### src/rtl/road_pos_counter.sv
`default_nettype none
// ============================================================================
// road_pos_counter : step-aligned road position counter with clamp/wrap bounds
// Revision 1.0
// ============================================================================
module road_pos_counter #(
   parameter int WIDTH      = 16,
   parameter int STEP_SHIFT = 1,
   parameter int MIN_POS    = 0,
   parameter int MAX_POS    = 638,
   parameter int FRAME_DIV  = 1,
   parameter int WRAP_MODE  = 0
) (
   input  logic             clk,
   input  logic             reset,
   input  logic             frame,
   input  logic             L,
   input  logic             R,
   input  logic             rollover,
   input  logic [3:0]       speed,
   input  logic [WIDTH-1:0] init_pos,
   input  logic [WIDTH-1:0] reset_pos,
   output logic [WIDTH-1:0] pos,
   output logic             at_min,
   output logic             at_max,
   output logic             edge_hit
);

   localparam int C_EXT   = WIDTH + 2;
   localparam int C_DIV_W = (FRAME_DIV > 1) ? $clog2(FRAME_DIV) : 1;

   localparam logic [C_DIV_W-1:0]      C_DIV_LAST   = C_DIV_W'(FRAME_DIV - 1);
   localparam logic [WIDTH-1:0]        C_MIN        = WIDTH'(MIN_POS);
   localparam logic [WIDTH-1:0]        C_MAX        = WIDTH'(MAX_POS);
   localparam logic [WIDTH-1:0]        C_ALIGN_MASK = ~(WIDTH'((1 << STEP_SHIFT) - 1));
   localparam logic signed [C_EXT-1:0] C_MIN_S      = C_EXT'(MIN_POS);
   localparam logic signed [C_EXT-1:0] C_MAX_S      = C_EXT'(MAX_POS);
   localparam logic signed [C_EXT-1:0] C_SPAN_S     = C_EXT'(MAX_POS - MIN_POS + (1 << STEP_SHIFT));

   logic [WIDTH-1:0]        pos_q, pos_d;
   logic [C_DIV_W-1:0]      div_q, div_d;
   logic                    edge_q, edge_d;
   logic                    w_tick;
   logic                    w_move;
   logic signed [C_EXT-1:0] w_base;
   logic signed [C_EXT-1:0] w_delta;
   logic signed [C_EXT-1:0] w_sum;

   // Loaded values are forced onto the step grid before being bounded.
   function automatic logic [WIDTH-1:0] load_fix(input logic [WIDTH-1:0] v);
      logic [WIDTH-1:0] a;
      a = v & C_ALIGN_MASK;
      if (a < C_MIN)
         load_fix = C_MIN;
      else if (a > C_MAX)
         load_fix = C_MAX;
      else
         load_fix = a;
   endfunction

   always_comb begin
      w_base  = $signed({2'b00, pos_q});
      w_delta = $signed({{(C_EXT-4){1'b0}}, speed}) <<< STEP_SHIFT;
      w_sum   = L ? (w_base - w_delta) : (w_base + w_delta);
      w_tick  = frame && (div_q == C_DIV_LAST);
      w_move  = w_tick && (L ^ R) && (speed != 4'd0);
   end

   always_comb begin
      pos_d  = pos_q;
      div_d  = div_q;
      edge_d = 1'b0;
      if (rollover) begin
         pos_d = load_fix(reset_pos);
         div_d = '0;
      end else if (frame) begin
         div_d = w_tick ? '0 : div_q + 1'b1;
         if (w_move) begin
            if (w_sum > C_MAX_S) begin
               edge_d = 1'b1;
               pos_d  = (WRAP_MODE != 0) ? WIDTH'(w_sum - C_SPAN_S) : C_MAX;
            end else if (w_sum < C_MIN_S) begin
               edge_d = 1'b1;
               pos_d  = (WRAP_MODE != 0) ? WIDTH'(w_sum + C_SPAN_S) : C_MIN;
            end else begin
               pos_d  = WIDTH'(w_sum);
            end
         end
      end
   end

   always_ff @(posedge clk) begin
      if (reset) begin
         pos_q  <= load_fix(init_pos);
         div_q  <= '0;
         edge_q <= 1'b0;
      end else begin
         pos_q  <= pos_d;
         div_q  <= div_d;
         edge_q <= edge_d;
      end
   end

   assign pos      = pos_q;
   assign at_min   = (pos_q == C_MIN);
   assign at_max   = (pos_q == C_MAX);
   assign edge_hit = edge_q;

endmodule
`default_nettype wire
### config.mk
export PLATFORM = ihp-sg13g2
export DESIGN_NAME = road_pos_counter
export DESIGN_NICKNAME = d
export VERILOG_FILES = /design/src/rtl/road_pos_counter.sv
export SDC_FILE = /design/constraint.sdc
export NUM_CORES = 1
export LEC_CHECK = 0
export ABC_AREA = 1
export BUFFER_PORTS_ARGS = -buffer_cell sg13g2_buf_2
export CAP_MARGIN = 5
export CORE_MARGIN = 20
export CORE_UTILIZATION = 50
export CTS_CLUSTER_DIAMETER = 100
export CTS_CLUSTER_SIZE = 5
export DETAILED_ROUTE_END_ITERATION = 6
export GPL_TIMING_DRIVEN = 0
export PLACE_DENSITY_LB_ADDON = 0.05
export RECOVER_POWER = 50
export SETUP_SLACK_MARGIN = 0.15
export SLEW_MARGIN = 0
export SYNTH_ARGS = -nofsm -noshare
export SYNTH_HDL_FRONTEND = slang
export SYNTH_SLANG_ARGS = --single-unit
### constraint.sdc
create_clock -name clk -period 1.5 [get_ports clk]
set_input_delay 0.075 -clock clk [delete_from_list [all_inputs] [get_ports clk]]
set_output_delay 0.075 -clock clk [all_outputs]
set_load 0.05 [all_outputs]
==> results of run 1 <==
-- where the power goes --
part           internal [mW]  switching (mW)
sequential             0.417          0.0259
combinational          0.177           0.271
clock                 0.0421          0.0648
-- sequential cells by signal, summed over array words and instances, names as in the netlist --
name,cells
div_q,1
edge_hit,1
pos,9
-- Yosys cell counts --
library cell / number / area, um^2
nand2_1: 64 / 464
inv_1: 21 / 114
nor2_1: 21 / 152
nand2_2: 15 / 163
a21oi_1: 13 / 118
o21ai_1: 13 / 118
nand3_1: 12 / 109
dfrbpq_1: 11 / 539
buf_1: 8 / 58.1
xor2_1: 8 / 116
nand2b_1: 7 / 63.5
nand4_1: 5 / 54.4
nor3_1: 5 / 45.4
nor4_1: 4 / 43.5
and2_1: 2 / 18.1
buf_4: 2 / 29.0
inv_2: 2 / 14.5
xnor2_1: 2 / 29.0
a21oi_2: 1 / 14.5
buf_2: 1 / 9.07
nand2b_2: 1 / 14.5
nor2b_1: 1 / 9.07
nor2b_2: 1 / 12.7
tiehi: 1 / 7.26
tielo: 1 / 7.26
-- cells by family after synthesis --
| family | count (synthesis) | share of synthesized area |
|---|---|---|
| other | 2 | 0.00625 |
| AO/OA/AOI/OAI | 27 | 0.108 |
| AND/OR/NAND/NOR | 138 | 0.495 |
| buffers and inverters | 34 | 0.0968 |
| flip-flops | 11 | 0.232 |
| XOR/XNOR | 10 | 0.0625 |
-- through the flow --
step	cell area [um^2]	std cells	hold WS (ns)	power (mW)
6_report	3290	323	0.0224	0.997
5_1_grt	3290	323	0.0131	1.05
4_1_cts	3200	320	0.0273	0.963
3_5_place_dp	2940	294	0.210	0.805
3_3_place_gp	2910	289	0.209	0.798
2_1_floorplan	2450	238	0.133	0.697
-- worst max-delay path, stage by stage, from the launching register on --
cell	delay [ns]
dfrbpq_2	0.22
xor2_1	0.15
nand2_2	0.08
nand2_2	0.04
nand2_2	0.05
nand2_2	0.05
nand2_2	0.06
nand2_2	0.05
nand2_2	0.08
nand2_2	0.07
nand3_1	0.09
nand2_2	0.05
nand2_2	0.06
nand2_2	0.05
buf_8	0.09
nand2_2	0.05
nand2_2	0.04
nand2_2	0.05
nand2_2	0.03
nand2_1	0.04
-- layer usage --
metal   part of all wire  wire length, um  vias to the layer above
Metal2              0.53             3200                      701
Metal1                 -                -                      892
Metal4             0.022              135                        2
Metal3              0.45             2710                       41
Metal5            0.0038               23                        -
-- cells in the final DEF (no fill, tap or decap), drive strengths merged --
| master | count |
|---|---|
| tiehi | 11 |
| nor2 | 21 |
| xnor2 | 2 |
| buf | 95 |
| tielo | 7 |
| nand3 | 12 |
| nand2b | 8 |
| nor3 | 5 |
| nand2 | 79 |
| nor2b | 2 |
| inv | 24 |
| nor4 | 4 |
| xor2 | 8 |
| a21oi | 14 |
| and2 | 2 |
| nand4 | 5 |
| dfrbpq | 11 |
| o21ai | 13 |
-- how the worst max path moves through the flow --
stage / startpoint / depth (start not counted) / endpoint
3_5_place_dp: pos[2]$_DFFE_PP_ / 19 / pos[1]$_DFFE_PP_
2_1_floorplan: pos[2]$_DFFE_PP_ / 18 / pos[5]$_DFFE_PP_
4_1_cts: pos[2]$_DFFE_PP_ / 20 / pos[2]$_DFFE_PP_
5_1_grt: pos[2]$_DFFE_PP_ / 19 / pos[6]$_DFFE_PP_
6_report: pos[2]$_DFFE_PP_ / 19 / pos[6]$_DFFE_PP_
3_3_place_gp: pos[2]$_DFFE_PP_ / 19 / pos[1]$_DFFE_PP_
-- area by class of cell --
cell class              count  area (um^2)
tie cells                  18          131
plain buffers              11         96.2
clock buffers               3         27.2
fillers                   244         1060
flip-flops and latches     11          544
multi-input cells         175         1660
inverters                  23          131
repair buffers             81          689
clock inverters             1         5.44
-- timing repair --
action                                  4_1_cts  5_1_grt
endpoints found under the setup margin       10       10
hold buffers                                  0        0
setup buffers                                22        3
endpoints found under the hold margin         0        0
pin swaps                                     9        2
gates resized for setup                      18       18
==> run metrics, run 1 <==
outcome finished with violations; failing checks setup timing; post-route antenna net violation count 0; First DRT Iteration DRCs 104; largest net degree at the start of global routing 9; Max Fclk about 660 MHz; Hold Crit Start frame; R2R Path Start pos[2]$_DFFE_PP_; final worst slack -0.0157 ns; global-route wire length before repair between 9 and 10 mm; Final Cycle Share 1.01; Max-Cap Viols 0; cell count after synthesis roughly 220; Metal4 GRT Util 0; Die Y about 110 um; Placement Setup Slack -0.114 ns; Hold Crit Class primary input to flop; max-fanout violation count 0; yosys warns 1; post-DR vias/cell 5.07; CP arrival ~1.6 ns; Final Util 0.756; #FFs+latches synth 11; Post-Route WL between 6 and 7 mm; H-Tree Depth 1; flop2flop setup slack -0.02 ns; layout cell share with drive strength beyond 1 0.337; IO Port Bufs 51; post-synthesis sequential area ratio 0.232; Startpoint Class flop; unrepaired setup endpoints after global routing yes; clk sink count 11; antenna fix cells 0; # IOs 61; path depth of the worst reg2reg path 19; grt Metal2 use 0.177; core area between 4000 and 5000 um^2; Worst R2R End pos[6]$_DFFE_PP_; initial antenna violation count 0; Metal3 Use GR 0.113; Slew headroom 0.912; Rows 17; RePlAce Congestion 0.580; Worst EP required between 1.5 and 2 ns; worst vdd ir about 0.0037 V; initial core utilization 0.534; max-slew violations 0; Area Growth Syn to Fin 41.4%; Leak between 80 and 90 nW; root buf cell buf_2; Worst setup EP type flop; TritonCTS clock tree done; DR vias about 1.6k; Slew @ Worst Pin 0.220 ns; NumNets Final between 300 and 400; hpwl dp 4.76 mm; final setup vio count 7; later-pin clock latency in the skew report 0.17 ns; vias in the first global route approximately 1.7k; Die X 108 um; Num CTS Buffers 3; Worst Skew between 0.006 and 0.007 ns; hold depth 2; Synth Cell Area around 2300 um^2; Distinct cells, synth 25; Power Density around 300 nW/um^2; Final min period roughly 1.5 ns; DRC viols 0; Final Hold Vio Count 0; GRT Total Usage 0.0706; GR Overflow Total 0; Bufs on Longest Clock Path 2; CP max FO 8; Worst Hold Endpoint div_q$_SDFFE_PP0P_; tap cell count 0; Setup Crit Path Kind flop to flop; die area between 10000 and 15000 um^2; Routed WL per cell approximately 19 um; Avg Synthesized Cell Area ~10 um^2; setup TNS -0.0681 ns; global routing's busiest layer Metal2; router iterations before antenna repair 4; clock slew at reported path FFs roughly 0.07 ns
(Power assumes the default switching activity.)
==> run 2: changes to the inputs <==
- CELL_PAD_IN_SITES_DETAIL_PLACEMENT: not set -> 0
- CELL_PAD_IN_SITES_GLOBAL_PLACEMENT: not set -> 2
- CORE_UTILIZATION: 50 -> 26
==> run metrics, run 2 (synthesized netlist as in run 1, its figures left out) <==
Post-Route WL 6.88 mm (was 6.07 mm); antenna fix cells 0 (unchanged); Final Cycle Share 1.05 (was 1.01); unrepaired setup endpoints after global routing yes (unchanged); clk sink count 11 (unchanged); core area 8530 um^2 (was 4350 um^2); CP top delay family buffers and inverters (was simple AND/OR/NAND/NOR gates); Die Y 135 um (was 108 um); Power Density 309 nW/um^2 (was 304 nW/um^2); Combinational Power Share 0.451 (was 0.449); post-route antenna net violation count 0 (unchanged); Hold Crit Class primary input to flop (unchanged); largest net degree at the start of global routing 9 (unchanged); tap cell count 0 (unchanged); GR Overflow Total 0 (unchanged); GRT Total Usage 0.0522 (was 0.0706); Worst Skew 0.00279 ns (was 0.00613 ns); First DRT Iteration DRCs 44 (was 104); CP max FO 4 (was 8); hpwl dp 5.52 mm (was 4.76 mm); worst vdd ir 0.00722 V (was 0.00370 V); router iterations before antenna repair 4 (unchanged); H-Tree Depth 1 (unchanged); IO Port Bufs 51 (unchanged); final worst slack -0.0773 ns (was -0.0157 ns); later-pin clock latency in the skew report 0.17 ns (about the same); NetSw 0.379 mW (was 0.361 mW); fillers 623 (was 244); DR vias 1605 (was 1636); flop2flop setup slack -0.08 ns (was -0.02 ns); path depth of the worst reg2reg path 19 (unchanged); failing checks setup timing (unchanged); layout cell share with drive strength beyond 1 0.324 (was 0.337); Max-Cap Viols 0 (unchanged); initial core utilization 0.272 (was 0.534); Worst R2R End pos[3]$_DFFE_PP_ (was pos[6]$_DFFE_PP_); final setup vio count 7 (unchanged); critical path buffer and inverter count 10 (was 1); Worst setup EP type flop (unchanged); # IOs 61 (unchanged); Leak 318 nW (was 81.1 nW); Max stage delay cell, worst path dfrbpq_2 (unchanged); clock share of power 0.137 (was 0.107); WHS 0.0224 ns (about the same); hold depth 2 (unchanged); RePlAce Congestion 0.557 (was 0.580); vias in the first global route 1756 (was 1686); global-route wire length before repair 10.5 mm (was 9.48 mm); Startpoint Class flop (unchanged); Final min period 1.58 ns (was 1.52 ns); TritonCTS clock tree done (unchanged); Slew @ Worst Pin 0.224 ns (was 0.220 ns); clock slew at reported path FFs 0.05 ns (was 0.07 ns); register area 544 um^2 (unchanged); Int Pwr 0.705 mW (was 0.636 mW); Hold Crit Start frame (unchanged); Final Util 0.411 (was 0.756); critical path cell sequence inv_2 -> nand2_2 -> a21oi_2 -> buf_1 -> buf_1 -> buf_1 -> buf_1 -> buf_1 -> buf_1 -> buf_1 -> buf_1 -> buf_1 -> o21ai_1 -> xor2_1 -> nand2_2 -> nand2_2 -> nand2_1 -> nand2_1 -> nand2_1 (was xor2_1 -> nand2_2 -> nand2_2 -> nand2_2 -> nand2_2 -> nand2_2 -> nand2_2 -> nand2_2 -> nand2_2 -> nand3_1 -> nand2_2 -> nand2_2 -> nand2_2 -> buf_8 -> nand2_2 -> nand2_2 -> nand2_2 -> nand2_2 -> nand2_1); post-DR vias/cell 4.68 (was 5.07); Routed WL per cell 20.0 um (was 18.8 um); Final Hold Vio Count 0 (unchanged); multi-input logic area 1660 um^2 (about the same); Max Fclk 634 MHz (was 660 MHz); DRC viols 0 (unchanged); Worst EP required 1.57 ns (was 1.56 ns); R2R Path Start pos[2]$_DFFE_PP_ (unchanged); max-fanout violation count 0 (unchanged); switching power share of the total 0.349 (was 0.362); max-slew violations 0 (unchanged); Die X 135 um (was 108 um); Slew headroom 0.910 (was 0.912); Rows 24 (was 17); die area 18100 um^2 (was 11700 um^2); CTS Hold Bufs 0 (unchanged); Setup Crit Path Kind flop to flop (unchanged); CP most frequent cell buf_1 (was nand2_2); most common cell after layout, fill and taps aside buf_1 (was buf_2); outcome finished with violations (unchanged); Worst Hold Endpoint div_q$_SDFFE_PP0P_ (unchanged); CP arrival 1.64 ns (was 1.57 ns); root buf cell buf_4 (was buf_2); largest stage delay on the critical path 0.22 ns (about the same); commonest non-fill, non-tap cells in the layout buf_1 (60), buf_2 (47), nand2_2 (42) (was buf_2 (51), nand2_2 (42), buf_1 (41)); Area Growth Syn to Fin 51.1% (was 41.4%); Num CTS Buffers 3 (unchanged); initial antenna violation count 0 (unchanged); number of flip-flops in the largest register 9 (unchanged); Sequential Power Share 0.412 (was 0.444); Bufs on Longest Clock Path 2 (unchanged); NumNets Final 386 (was 366)
==> run 2: changes by cell type in the layout (fill, tap and decap cells not counted), sizes merged <==
cell | previous run | this run
buf | 95 | 115
==> run 2: final cells by class <==
cell class              count  area share
plain buffers              11      0.0300
clock buffers               3      0.0124
clock inverters             1     0.00155
inverters                  23      0.0372
multi-input cells         175       0.474
flip-flops and latches     11       0.155
tie cells                  18      0.0372
repair buffers            101       0.253
==> run 2: worst reg2reg max path, delay by kind of cell (launching register included) <==
family / cells / stage delay [ns]
buf+inv: 10 / 0.60
xor+xnor: 1 / 0.19
simple gates: 6 / 0.26
flops: 1 / 0.22
compound gates: 2 / 0.17
==> run 2: what timing repair did <==
action | 4_1_cts | 5_1_grt
pin swaps | 10 | 4
endpoints found under the setup margin | 10 | 10
resized for setup | 30 | 14
setup buffers | 43 | 2
==> run 2: metal layers <==
layer	vias up	track usage	wire length, um
Metal2	657	0.122	3550
Metal3	12	0.0903	3270
Metal1	936	-	-
Metal5	-	0	0
Metal4	0	0	55
==> run 2: worst max-delay path by stage <==
stage | start | to | slack [ns] | cells past startpoint
6_report | pos[2]$_DFFE_PP_ | pos[3]$_DFFE_PP_ | -0.08 | 19
5_1_grt | pos[2]$_DFFE_PP_ | pos[3]$_DFFE_PP_ | -0.19 | 19
4_1_cts | pos[2]$_DFFE_PP_ | pos[3]$_DFFE_PP_ | -0.003 | 18
3_5_place_dp | pos[2]$_DFFE_PP_ | pos[1]$_DFFE_PP_ | -0.18 | 18
3_3_place_gp | pos[2]$_DFFE_PP_ | pos[1]$_DFFE_PP_ | -0.07 | 18
2_1_floorplan | pos[2]$_DFFE_PP_ | pos[5]$_DFFE_PP_ | 0.09 | 18
==> run 2: power by group through the flow <==
stage	sequential (mW)	combinational (mW)	clock, mW
detailed placement	0.455	0.361	0
finish	0.446	0.489	0.149
global route	0.451	0.536	0.165
global placement	0.456	0.358	0
CTS	0.447	0.462	0.154
floorplan	0.491	0.206	0
==> run 2: per-stage QoR <==
step                      power [mW]  TNS (ns)  std cells  worst slack, ns  area [um^2]
after floorplan                0.697         0        238           0.0871         2450
after global placement         0.813    -0.257        289          -0.0686         2910
after detailed placement       0.816     -1.15        294           -0.183         2940
after CTS                       1.06  -0.00257        341         -0.00257         3450
after global routing            1.15     -1.58        343           -0.187         3510
final                           1.08    -0.198        343          -0.0773         3510
==> run 3: changes to the inputs <==
- CORE_UTILIZATION: 26 -> 24
- clock period: 1.5 -> 1.35 ns (I/O delays scaled with it)
==> run metrics, run 3 (synthesized netlist as in run 1, its figures left out) <==
final worst slack -0.164 ns (was -0.0773 ns); vias in the first global route 1711 (was 1756); CP max FO 4 (unchanged); failing checks setup timing (unchanged); Final min period 1.51 ns (was 1.58 ns); CP top delay family buffers and inverters (unchanged); H-Tree Depth 1 (unchanged); CTS Hold Bufs 0 (unchanged); largest net degree at the start of global routing 9 (unchanged); Max stage delay cell, worst path dfrbpq_2 (unchanged); setup TNS -1.13 ns (was -0.198 ns); commonest non-fill, non-tap cells in the layout buf_2 (49), nand2_2 (46), buf_1 (41) (was buf_1 (60), buf_2 (47), nand2_2 (42)); initial antenna violation count 0 (unchanged); CP arrival 1.58 ns (was 1.64 ns); Die Y 138 um (was 135 um); Post-Route WL 6.77 mm (was 6.88 mm); IO Port Bufs 51 (unchanged); later-pin clock latency in the skew report 0.17 ns (about the same); GR Overflow Total 0 (unchanged); Final Cycle Share 1.12 (was 1.05); Rows 25 (was 24); Bufs on Longest Clock Path 2 (unchanged); Area Growth Syn to Fin 44.2% (was 51.1%); Worst setup EP type flop (unchanged); antenna fix cells 0 (unchanged); layout cell share with drive strength beyond 1 0.357 (was 0.324); Detail Route Metal4 WL 18 um (was 55 um); Max-Cap Viols 0 (unchanged); final setup vio count 10 (was 7); NumNets Final 368 (was 386); root buf cell buf_4 (unchanged); Num CTS Buffers 3 (unchanged); DR vias 1557 (was 1605); Startpoint Class flop (unchanged); hpwl dp 5.55 mm (was 5.52 mm); tap cell count 0 (unchanged); Power Density 348 nW/um^2 (was 309 nW/um^2); most common cell after layout, fill and taps aside buf_2 (was buf_1); Leak 371 nW (was 318 nW); global-route wire length before repair 10.4 mm (was 10.5 mm); Slew @ Worst Pin 0.222 ns (was 0.224 ns); max-slew violations 0 (unchanged); RePlAce Congestion 0.547 (was 0.557); First DRT Iteration DRCs 31 (was 44); router iterations before antenna repair 4 (unchanged); WL Metal2 3.41 mm (was 3.55 mm); critical path cell sequence xor2_1 -> buf_1 -> buf_1 -> buf_2 -> buf_1 -> buf_1 -> buf_1 -> buf_1 -> buf_1 -> buf_1 -> buf_2 -> xor2_1 -> nand2_2 -> nand2_2 -> nand2_2 -> nand2_2 -> nand2_2 (was inv_2 -> nand2_2 -> a21oi_2 -> buf_1 -> buf_1 -> buf_1 -> buf_1 -> buf_1 -> buf_1 -> buf_1 -> buf_1 -> buf_1 -> o21ai_1 -> xor2_1 -> nand2_2 -> nand2_2 -> nand2_1 -> nand2_1 -> nand2_1); CP most frequent cell buf_1 (unchanged); Setup Crit Path Kind flop to flop (unchanged); max-fanout violation count 0 (unchanged); outcome finished with violations (unchanged); post-DR vias/cell 4.79 (was 4.68); unrepaired setup endpoints after global routing yes (unchanged); post-route antenna net violation count 0 (unchanged); Die X 138 um (was 135 um); Slew headroom 0.911 (was 0.910); GRT Total Usage 0.0478 (was 0.0522); TritonCTS clock tree done (unchanged); DRC viols 0 (unchanged); Max Fclk 660 MHz (was 634 MHz); clk sink count 11 (unchanged); Metal3 routed WL 3.34 mm (was 3.27 mm); Routed WL per cell 20.8 um (was 20.0 um); Final Util 0.362 (was 0.411); Worst EP required 1.41 ns (was 1.57 ns); Final Power 1.17 mW (was 1.08 mW); initial core utilization 0.251 (was 0.272); number of flip-flops in the largest register 9 (unchanged); clock slew at reported path FFs 0.04 ns (was 0.05 ns); placed insts 294 (unchanged); Hold Crit Class primary input to flop (unchanged); Worst Skew 0.000557 ns (was 0.00279 ns); Finished Layout Cells 325 (was 343); die area 19200 um^2 (was 18100 um^2); worst vdd ir 0.0107 V (was 0.00722 V); # IOs 61 (unchanged); critical path buffer and inverter count 10 (unchanged); core area 9250 um^2 (was 8530 um^2); largest stage delay on the critical path 0.22 ns (about the same); Final Hold Vio Count 0 (unchanged)
## run 3: cell count changes in the layout (fill, tap and decap cells not counted)
cell,before,now
buf_1,60,41
buf_16,1,0
buf_2,47,49
buf_4,4,5
buf_8,3,2
nand2_1,37,33
nand2_2,42,46
## run 3: final cells by class
type	count	area (um^2)
fill	693	5900
multi-input combinational	175	1680
timing repair buffer	83	722
sequential	11	544
inverter	23	131
tie	18	131
buffer	11	96.2
clock buffer	3	43.5
clock inverter	1	5.44
## run 3: per-layer routing
metal | vias to the layer above | global-route usage | part of all wire
Metal1 | 898 | - | -
Metal2 | 651 | 0.111 | 0.50
Metal3 | 8 | 0.0832 | 0.49
Metal4 | 0 | 0 | 0.0027
Metal5 | - | 0 | 0
## run 3: power breakdown
part           switching, mW  internal, mW
sequential            0.0308         0.466
combinational          0.302         0.207
clock                 0.0762        0.0841
## run 3: worst reg2reg max path, stage delays in order, from the launching register on
cell and delay [ns]:
dfrbpq_2 0.22, xor2_1 0.15, buf_1 0.09, buf_1 0.07
buf_2 0.07, buf_1 0.06, buf_1 0.06, buf_1 0.06
buf_1 0.07, buf_1 0.06, buf_1 0.06, buf_2 0.07
xor2_1 0.13, nand2_2 0.06, nand2_2 0.04, nand2_2 0.05
nand2_2 0.04, nand2_2 0.04
## run 3: path summary, 6_finish.rpt
path                      start                 end  slack [ns]  cells past startpoint
max            pos[2]$_DFFE_PP_    pos[2]$_DFFE_PP_       -0.16                     17
max reg2reg    pos[2]$_DFFE_PP_    pos[2]$_DFFE_PP_       -0.16                     17
min reg2reg  div_q$_SDFFE_PP0P_  div_q$_SDFFE_PP0P_        0.28                      2
min                       frame  div_q$_SDFFE_PP0P_        0.02                      2
## run 3: what timing repair did
item / 4_1_cts / 5_1_grt
gates resized for setup: 25 / 21
setup endpoints to repair: 10 / 10
gates cloned: 0 / 0
pin swaps: 8 / 6
setup buffers: 20 / 7
## run 3: per-stage QoR
step           hold WS, ns  instance area (um^2)  worst slack (ns)
2_1_floorplan        0.126                  2450           -0.0629
3_3_place_gp         0.202                  2910            -0.231
3_5_place_dp         0.203                  2940            -0.321
4_1_cts             0.0150                  3240            -0.141
5_1_grt             0.0187                  3350            -0.280
6_report            0.0198                  3350            -0.164
